==> config.mk <==
export PLATFORM = asap7
export DESIGN_NAME = multicycle_sequencer
export DESIGN_NICKNAME = d
export VERILOG_FILES = /design/src/rtl/multicycle_sequencer.sv
export SDC_FILE = /design/constraint.sdc
export NUM_CORES = 1
export LEC_CHECK = 0
export ABC_AREA = 1
export BUFFER_PORTS_ARGS = -buffer_cell BUFx2_ASAP7_75t_R
export CAP_MARGIN = 10
export CORE_ASPECT_RATIO = 1.1
export CORE_MARGIN = 2
export CORE_UTILIZATION = 45
export CORNER = WC
export CTS_CLUSTER_SIZE = 8
export DETAILED_ROUTE_END_ITERATION = 6
export GPL_TIMING_DRIVEN = 0
export PLACE_DENSITY = 0.72
export SLEW_MARGIN = 5
export SYNTH_ARGS = -nofsm -noshare
export SYNTH_HDL_FRONTEND = slang
export SYNTH_SLANG_ARGS = --single-unit
==> constraint.sdc <==
# times in ps, capacitances in fF
create_clock -name clk -period 428 [get_ports clk]
set_input_delay 64.2 -clock clk [delete_from_list [all_inputs] [get_ports clk]]
set_output_delay 64.2 -clock clk [all_outputs]
set_load 1 [all_outputs]
==> src/rtl/multicycle_sequencer.sv <==
`default_nettype none
// ============================================================================
// Module      : multicycle_sequencer
// Description : Control FSM for a multi-cycle core. It steps each instruction
//               through FETCH, DECODE, EXEC, an optional MEM and WB over
//               handshaked instruction/data memories. It drives IR capture,
//               the gated register-file write and the PC update. It also keeps
//               a retired-instruction counter and latches a sticky error when
//               a memory handshake times out.
// Ports       : clk             rising-edge clock
//               rst             asynchronous active-high reset
//               i_run           1 = execute (sampled in IDLE and WB)
//               i_imem_ack      instruction memory acknowledge
//               i_dmem_ack      data memory acknowledge
//               i_dec_load      decoded load
//               i_dec_store     decoded store
//               i_dec_reg_write decoded register write enable
//               o_imem_req      fetch request
//               o_ir_we         capture instruction into IR
//               o_dmem_req      data request
//               o_dmem_we       data request is a write
//               o_reg_we        register-file write enable (gated)
//               o_pc_we         PC update strobe
//               o_busy          sequencer not idle
//               o_error         sticky handshake timeout flag
//               o_instret       retired instruction count
// Revision    : 1.0 - initial release
// ============================================================================
module multicycle_sequencer #(
   parameter int TIMEOUT_CYCLES = 255,
   parameter int CNT_W          = 32
) (
   input  logic             clk,
   input  logic             rst,
   input  logic             i_run,
   input  logic             i_imem_ack,
   input  logic             i_dmem_ack,
   input  logic             i_dec_load,
   input  logic             i_dec_store,
   input  logic             i_dec_reg_write,
   output logic             o_imem_req,
   output logic             o_ir_we,
   output logic             o_dmem_req,
   output logic             o_dmem_we,
   output logic             o_reg_we,
   output logic             o_pc_we,
   output logic             o_busy,
   output logic             o_error,
   output logic [CNT_W-1:0] o_instret
);

   // Wait counter only needs to reach TIMEOUT_CYCLES-1.
   localparam int c_WAIT_W = (TIMEOUT_CYCLES > 1) ? $clog2(TIMEOUT_CYCLES) : 1;
   localparam logic [c_WAIT_W-1:0] c_WAIT_LAST = c_WAIT_W'(TIMEOUT_CYCLES - 1);

   typedef enum logic [2:0] {
      S_IDLE   = 3'd0,
      S_FETCH  = 3'd1,
      S_DECODE = 3'd2,
      S_EXEC   = 3'd3,
      S_MEM    = 3'd4,
      S_WB     = 3'd5,
      S_ERR    = 3'd6
   } state_t;

   state_t              r_state;
   state_t              w_state_nxt;
   logic [c_WAIT_W-1:0] r_wait_cnt;
   logic [c_WAIT_W-1:0] w_wait_nxt;
   logic [CNT_W-1:0]    r_instret;

   always_ff @(posedge clk or posedge rst) begin
      if (rst) begin
         r_state    <= S_IDLE;
         r_wait_cnt <= '0;
         r_instret  <= '0;
      end else begin
         r_state    <= w_state_nxt;
         r_wait_cnt <= w_wait_nxt;
         if (r_state == S_WB) begin
            r_instret <= r_instret + CNT_W'(1);
         end
      end
   end

   // The wait counter defaults to zero, so it is already clear on every
   // entry to FETCH or MEM; it only advances while a handshake is pending.
   // An ack in the timeout cycle is tested first, so the ack wins the tie.
   always_comb begin
      w_state_nxt = r_state;
      w_wait_nxt  = '0;
      o_imem_req  = 1'b0;
      o_ir_we     = 1'b0;
      o_dmem_req  = 1'b0;
      o_dmem_we   = 1'b0;
      o_reg_we    = 1'b0;
      o_pc_we     = 1'b0;
      o_busy      = (r_state != S_IDLE);
      o_error     = (r_state == S_ERR);

      case (r_state)
         S_IDLE: begin
            if (i_run) begin
               w_state_nxt = S_FETCH;
            end
         end
         S_FETCH: begin
            o_imem_req = 1'b1;
            if (i_imem_ack) begin
               o_ir_we     = 1'b1;
               w_state_nxt = S_DECODE;
            end else if (r_wait_cnt == c_WAIT_LAST) begin
               w_state_nxt = S_ERR;
            end else begin
               w_wait_nxt = r_wait_cnt + c_WAIT_W'(1);
            end
         end
         S_DECODE: begin
            w_state_nxt = S_EXEC;
         end
         S_EXEC: begin
            w_state_nxt = (i_dec_load | i_dec_store) ? S_MEM : S_WB;
         end
         S_MEM: begin
            o_dmem_req = 1'b1;
            o_dmem_we  = i_dec_store;
            if (i_dmem_ack) begin
               w_state_nxt = S_WB;
            end else if (r_wait_cnt == c_WAIT_LAST) begin
               w_state_nxt = S_ERR;
            end else begin
               w_wait_nxt = r_wait_cnt + c_WAIT_W'(1);
            end
         end
         S_WB: begin
            o_pc_we     = 1'b1;
            // Stores never write the register file even if decode asks to.
            o_reg_we    = i_dec_reg_write & ~i_dec_store;
            w_state_nxt = i_run ? S_FETCH : S_IDLE;
         end
         S_ERR: begin
            w_state_nxt = S_ERR;
         end
         default: begin
            w_state_nxt = S_IDLE;
         end
      endcase
   end

   assign o_instret = r_instret;

endmodule
`default_nettype wire
# --- Word level (Yosys, flattened, before mapping) ---
# Index checks and enable logic that the tools add are counted.
classes:
  addsub: 2
  eq_ne: 8
  muxes: 18
  n_bitwise: 3
  reduce_logical: 2
op_table:
  columns: ["op", "n"]
  rows:
  - ["32-bit by 1-bit adder with 32-bit output (second input constant)", 1]
  - ["8-bit two-way mux", 3]
  - ["3-bit one-hot mux with 7 select lines", 1]
  - ["8-bit one-hot mux with 2 select lines", 1]
  - ["3-bit two-way mux", 4]
  - ["3-bit equality test (second input constant)", 3]
  - ["1-bit two-way mux", 9]
  - ["8-bit by 1-bit adder with 8-bit output (second input constant)", 1]
  - ["8-bit equality test (second input constant)", 1]
  - ["3-bit by 2-bit equality test with 1-bit output (second input constant)", 2]
  - ["3-bit by 1-bit equality test with 1-bit output (second input constant)", 1]
  - ["3-bit zero test", 1]
  - ["3-bit nonzero test", 1]
  - ["2-bit inequality test (second input constant)", 1]
  - ["1-bit bitwise AND", 1]
  - ["1-bit inverter", 1]
  - ["1-bit bitwise OR", 1]
word_totals:
  ff_bits: 43
  in_bits: 8
  elab_cells: 36

# --- Longest topological paths before layout ---
# Gate-level depths: netlist (run 1).
depth:
  word_depth: 4
  ltp_mapped: 8
  depth_no_buf: 7

# --- Worst setup path before layout (run 1) ---
# OpenSTA, ideal clock, no wires.
synth_path:
  kind: "register to register"
  startpoint: "register r_instret[1], in the netlist o_instret[1]"
  endpoint: "register r_instret[26], in the netlist o_instret[26]"
  setup_time_ps: 34.3
  arrival_ps: 359.7
  t_required_ps: 393.7
  setup_slack_ps: 34.0
  path_stages_with_launch: 7
  n_path_buf: 0
  cell_sequence: "DFFASRHQNx1 -> NOR2x1 -> NAND2x1 -> NOR3x2 -> NAND3x1 -> NOR2x1 -> XOR2x2"
synth_via:
  elab_chain_len: 1
synth_lines:
  columns: ["element", "line", "source"]
  rows:
  - ["start: declaration", "70", "logic [CNT_W-1:0] r_instret;"]
  - ["start signal: assignment", "81", "r_instret <= r_instret + CNT_W'(1);"]
  - ["32-bit by 1-bit adder with 32-bit output", "81", null]
# Every way passes these cells.
# A chain may end at the register's enable or synchronous reset.

# --- Worst setup path after layout (run 1) ---
layout_path:
  startpoint: "register r_state[1]"
  endpoint: "register r_instret[14], in the netlist o_instret[14]"
layout_via:
  elab_chain_len: 1
layout_lines:
  columns: ["element", "line", "source"]
  rows:
  - ["start: declaration", "66", "state_t r_state;"]
  - ["start signal: assignment", "78", "r_state <= w_state_nxt;"]
  - ["3-bit equality test", "80", "if (r_state == S_WB) begin"]
# Every way passes these cells.

==> results.yml, run 1 <==
sta:
  fin_skew_ps: 10.02
  finalMaxSlewViolations: 0
  final_period_minus_worst_setup_slack_ps: 425.2
  finalWorstSetupSlack_ps: 2.774
  rsz0062_at_grt: "yes"
  tns_ps: 0
  finalHoldViolations: 0
  worst_slew_margin_rel_pct: 70.35
  finalCritPeriodShare_pct: 99.35
  tightestPinTransition_ps: 94.87
  maxClockFrequency_ghz: 2.352
  finish_stage_setup_viols: 0
floorplanning:
  starting_density_of_the_core_pct: 46.30
  core_area_um2: 87.13
  row_count: 36
  die_area_um2: 181.5
  design.portCount: 48
  floorplan.die.height_um: 13.93
  floorplan.die.width_um: 13.03
detailed_routing:
  route.m4.wl_um: 63
  drt_first_iter_violations: 64
  total_number_of_vias: 2598
  wl_m2_um: 267
  drc_violation_count_after_routing: 0
  dr_wl_m3_um: 351
  wl_per_cell_um: 1.480
  vias_per_inst: 5.469
  totalWireLength_um: 703
  drt_pre_antenna_iters: 4
  postRouteAntennaNets: 0
setup_path:
  critical-path-slowest-cell: "DFFASRHQNx1_ASAP7_75t_R"
  worst-path-max-fanout: 7
  worst-setup-path-type: "flip-flop to flip-flop"
  critPathRequiredTime_ps: 484
  worstPathCellList: "BUFx12 > INVx8 > NOR3x2 > BUFx3 > INVx5 > NOR2x2 > NAND3x2 > NOR2x1 > XOR2x2"
  worst_setup_path_start_kind: "flip-flop"
  reg2regPathDepth: 9
  cp_data_arrival_time_ps: 481
  endpoint_kind: "flip-flop"
  critical_path.max_stage_delay_ps: 104
synthesis:
  post_synth_most_frequent_cells: "DFFASRHQNx1_ASAP7_75t_R, INVx1_ASAP7_75t_R, NOR2x1_ASAP7_75t_R"
  synth_ff_type: "DFFASRHQNx1_ASAP7_75t_R"
  postSynthAreaPerCell_um2: 0.1421
  synth_cell_types: 34
  synth_largest_type_area_fraction_pct: 40.40
  synth_top_cells_by_area: "DFFASRHQNx1_ASAP7_75t_R, NOR2x1_ASAP7_75t_R, XOR2x2_ASAP7_75t_R"
  yosysSeqAreaShare_pct: 40.40
  syn-cell-area_um2: 40.34
  post_synth_inst_count: 284
  synth.largest_area_cell: "DFFASRHQNx1_ASAP7_75t_R"
  post_synth_arst_share_pct: 100.0
  yosys_register_bits: 43
  synth-warning-count: 1
cts:
  cts_htree_levels: 2
  cts_tree: "done"
  clk_latency_ps: 82
  clock_tree.root_cell: "BUFx2_ASAP7_75t_R"
  cts.reportedPaths.clkPinSlew_ps: 62
  cts_inserted_buffers: 5
  tritoncts_num_sinks: 43
  clock_path_buffers: 2
final_layout:
  finish.utilization_pct: 58.22
  final-seq-area_um2: 16.30
  final_layout_size_suffix_gt1_share_pct: 36.97
  synthToLayoutAreaGrowth_pct: 25.73
  finish.net_count: 410
  insertedDiodeCount: 0
  multi_input_area_um2: 20.40
  finalNonFillerCells: 475
  nFillCells: 491
global_route:
  via_count_of_the_first_global_routing_pass: 2502
  grt_start_max_net_pins: 20
  globalRouteTotalUtil_pct: 4.897
  grt_overflow: 0
  grt_pass1_wl_mm: 1.173
status:
  status: "finished clean"
placed_design:
  place_worst_setup_slack_ps: 10.97
  routability_congestion_estimate_from_global_placement: 0.5518
  detailed_place_hpwl_um: 577.2
  buffers_on_ports: 47
  dp_cells: 447
pwr:
  leakage_nw: 553.7
  power_density_over_cell_area_nw_per_um2: 5112
  peakVddDrop_mv: 2.009
  p_total_mw: 0.2593
min_path:
  hold_class: "primary input to asynchronous set/reset pin"
job:
  maxCapViolCount: 0
==> report_power, final <==
part	internal (mW)	switching [mW]
Combinational	0.0629	0.0635
Clock	0.0240	0.0297
Sequential	0.0704	0.00832
Total	0.157	0.101
==> final cells by class <==
cell class,instances,area share (%)
timing repair buffer,69,10.61
tap,72,4.139
multi-input combinational,178,40.21
buffer,7,2.156
sequential,43,32.14
clock buffer,7,1.466
inverter,55,5.433
tie,43,3.708
clock inverter,1,0.1437
==> layer usage <==
metal  global-route usage, %  vias to the layer above  share of wire [%]
M6                         0                        0                  0
M5                     1.114                        0                3.0
M1                         -                     1053                  -
M2                     10.58                     1404                 38
M4                     2.271                       35                9.0
M3                     9.881                      106                 50
M7                         0                        -                  0
==> what timing repair did <==
item,4_1_cts,5_1_grt
setup buffers,3,15
setup endpoints to repair,5,11
hold buffers,1,1
pin swaps,0,1
resized for setup,4,3
endpoints found under the hold margin,9,1
==> critical path: cells and delay by family (launching register included) <==
kind | cells | cell delay [ps]
xor gates and xnor gates | 1 | 53
buffers and inverters | 4 | 135
DFF | 1 | 104
and+or+nand+nor | 4 | 101
==> placed cells by master (no fill, tap or decap), types with 3 or more instances in the layout <==
master,count
AOI21x1_ASAP7_75t_R,9
NAND2x1_ASAP7_75t_R,23
INVx1_ASAP7_75t_R,41
XOR2x2_ASAP7_75t_R,18
AO21x1_ASAP7_75t_R,9
NAND2x2_ASAP7_75t_R,3
NOR3x2_ASAP7_75t_R,3
INVx2_ASAP7_75t_R,11
BUFx6f_ASAP7_75t_R,3
NOR2x2_ASAP7_75t_R,7
BUFx2_ASAP7_75t_R,69
AND2x2_ASAP7_75t_R,9
AND4x1_ASAP7_75t_R,4
XOR2x1_ASAP7_75t_R,4
OA21x2_ASAP7_75t_R,7
NAND3x1_ASAP7_75t_R,10
BUFx3_ASAP7_75t_R,5
NOR2x1_ASAP7_75t_R,38
OR3x1_ASAP7_75t_R,4
AND3x1_ASAP7_75t_R,21
TIEHIx1_ASAP7_75t_R,43
DFFASRHQNx1_ASAP7_75t_R,43
==> cells by family (layout without fill, tap and decap cells) <==
family,Yosys count,in the layout,synth area share [%]
buf+inv,62,139,9.396
flops,43,43,40.40
other cells,1,43,0.1084
compound gates,28,28,7.264
xor+xnor,22,22,8.890
simple gates,128,128,33.94
==> sequential cells by signal, indices dropped and copies added (netlist names) <==
register,cells
o_instret,32
r_state,3
r_wait_cnt,8
==> through the flow <==
stage / hold WS, ps / area (µm²)
global placement: 88.63 / 47.71
global route: 1.888 / 50.72
detailed placement: 85.40 / 48.16
floorplan: 75.53 / 42.18
finish: 9.085 / 50.72
CTS: 3.564 / 49.47
==> final timing paths <==
check	end	slack, ps	from
max	o_instret[14]	3	r_state[1]
min	o_instret[7]	9	rst
max reg2reg	o_instret[14]	3	r_state[1]
min reg2reg	o_instret[15]	88	o_instret[15]
max in group asynchronous	o_instret[20]	276	rst
min in group clk	r_state[0]	32	i_run
Power figures use the tool's default switching activity.
==> run 2, diff against run 1 <==
- CAP_MARGIN: 10 -> default
- CORE_UTILIZATION: 45 -> 40
- MAX_ROUTING_LAYER: default -> M5
- PLACE_DENSITY: 0.72 -> 0.66
==> run 2 against run 1 <==
Core utilization shrank 6.6 points. Combinational power shrank 6%. Clock skew is 1.0 ps lower. Sequential cell count stayed put. Register-to-register slack gained 6 ps. Sequential power increased by 0.8%.
==> results.yml, run 2 (synthesis gave the netlist of run 1 again) <==
status:
  status: "finished clean"
sta:
  finish_stage_setup_viols: 0
  worst_slew_margin_rel_pct: 66.24
  final_period_minus_worst_setup_slack_ps: 420.0
  tightestPinTransition_ps: 108.0
  maxClockFrequency_ghz: 2.381
  finalMaxSlewViolations: 0
  finalCritPeriodShare_pct: 98.13
  finalHoldViolations: 0
  fin_skew_ps: 9.009
  rsz0062_at_grt: "yes"
cts:
  cts_tree: "done"
  clock_tree.root_cell: "BUFx2_ASAP7_75t_R"
  tritoncts_num_sinks: 43
  clk_latency_ps: 81
  cts_htree_levels: 2
  cts.reportedPaths.clkPinSlew_ps: 57
  cts_inserted_buffers: 5
  clock_path_buffers: 2
min_path:
  hold_class: "primary input to flip-flop"
setup_path:
  critPathRequiredTime_ps: 364
  worst-path-max-fanout: 9
  worst_setup_path_start_kind: "flip-flop"
  cp_data_arrival_time_ps: 356
  endpoint_kind: "output port"
  worst-setup-path-type: "flip-flop to output port"
placed_design:
  routability_congestion_estimate_from_global_placement: 0.5915
  buffers_on_ports: 47
  place_area_um2: 48.25
  detailed_place_hpwl_um: 584
detailed_routing:
  drc_violation_count_after_routing: 0
  drt_first_iter_violations: 50
  totalWireLength_um: 717
  top_layer: "M5"
  postRouteAntennaNets: 0
  drt_pre_antenna_iters: 4
  route.m4.wl_um: 55
  wl_per_cell_um: 1.519
  wl_m2_um: 284
  total_number_of_vias: 2583
  dr_wl_m3_um: 345
  vias_per_inst: 5.472
floorplanning:
  floorplan.die.height_um: 14.53
  floorplan.die.width_um: 13.58
  row_count: 38
  starting_density_of_the_core_pct: 41.37
  core_area_um2: 97.51
  design.portCount: 48
  die_area_um2: 197.3
pwr:
  leakage_nw: 542.4
  combPwrFrac_pct: 47.7
  p_total_mw: 0.2508
  power_report.internal_total_mw: 0.1518
  seq_power_share_pct: 31.7
  power_density_over_cell_area_nw_per_um2: 4986
  clockPowerShare_pct: 20.6
  power.switching_fraction_pct: 39.26
  switching_power_summed_over_all_nets_mw: 0.09846
  peakVddDrop_mv: 1.684
final_layout:
  final_cell_area_um2: 50.30
  layout_commonest_cell: "BUFx2_ASAP7_75t_R"
  final_layout_size_suffix_gt1_share_pct: 36.11
  nFillCells: 534
  finish.net_count: 403
  insertedDiodeCount: 0
  synthToLayoutAreaGrowth_pct: 24.68
  layout.cells.most_common_list: "BUFx2_ASAP7_75t_R, DFFASRHQNx1_ASAP7_75t_R, TIEHIx1_ASAP7_75t_R"
  number_of_flip_flops_in_the_largest_register: 32
job:
  maxCapViolCount: 0
global_route:
  grt_overflow: 0
  via_count_of_the_first_global_routing_pass: 2489
  grt_start_max_net_pins: 17
  globalRouteTotalUtil_pct: 5.940
  grt_pass1_wl_mm: 1.186
[run 2: final timing paths]
check	from	to	slack (ps)	cells past startpoint
setup / recovery	r_state[1]	o_reg_we	8	6
hold reg to reg	o_instret[15]	o_instret[15]	90	1
max in group asynchronous	rst	o_instret[19]	255	5
setup reg to reg	r_state[1]	o_instret[14]	9	9
hold / removal	i_run	r_state[0]	9	3
min in group asynchronous	rst	o_instret[5]	21	3
[run 2: what timing repair did]
action	in CTS	in global routing
hold buffers	1	0
endpoints found under the setup margin	4	9
gates resized for setup	3	6
setup buffers	3	9
hold endpoints to repair	15	0
pin swaps	0	1
[run 2: area by class of cell]
class | count | area (µm²) | area share (%)
Multi-Input combinational cell | 178 | 20.46 | 40.67
Clock buffer | 8 | 0.7873 | 1.565
Tie cell | 43 | 1.881 | 3.739
Tap cell | 76 | 2.216 | 4.406
Sequential cell | 43 | 16.30 | 32.41
Timing Repair Buffer | 62 | 4.811 | 9.565
Inverter | 55 | 2.756 | 5.478
Buffer | 7 | 1.094 | 2.174
[run 2: layer usage]
metal / vias up / GRT usage [%]
M7: - / -
M6: 0 / -
M5: 0 / 1.593
M4: 29 / 1.929
M3: 97 / 8.696
M2: 1418 / 10.13
M1: 1039 / -
[run 2: worst max-delay path, stage by stage (launching register included)]
cell                     delay [ps]
DFFASRHQNx1_ASAP7_75t_R         104
BUFx12_ASAP7_75t_R               50
INVx8_ASAP7_75t_R                15
NOR3x2_ASAP7_75t_R               22
BUFx12f_ASAP7_75t_R              34
AND3x1_ASAP7_75t_R               23
BUFx3_ASAP7_75t_R                27
[run 2: through the flow]
step / setup TNS [ps] / hold slack, ps / worst slack, ps / instances / util, %
after detailed placement: 0 / 90.27 / 7.542 / 451 / 49.48
after floorplan: 0 / 75.53 / 34.04 / 326 / -
final: 0 / 8.869 / 8.012 / 472 / 51.58
after global routing: -15.08 / 2.199 / -10.37 / 472 / 51.58
after CTS: -8.052 / 5.244 / -3.301 / 463 / 50.63
after global placement: 0 / 89.32 / 10.55 / 449 / 49.04
[run 2: power groups by stage]
stage | Combinational, mW | Sequential (mW) | Clock, mW
2_1_floorplan | 0.0912 | 0.0814 | 0
5_1_grt | 0.127 | 0.0802 | 0.0562
6_report | 0.120 | 0.0794 | 0.0517
4_1_cts | 0.115 | 0.0799 | 0.0534
3_5_place_dp | 0.112 | 0.0824 | 0
3_3_place_gp | 0.110 | 0.0822 | 0
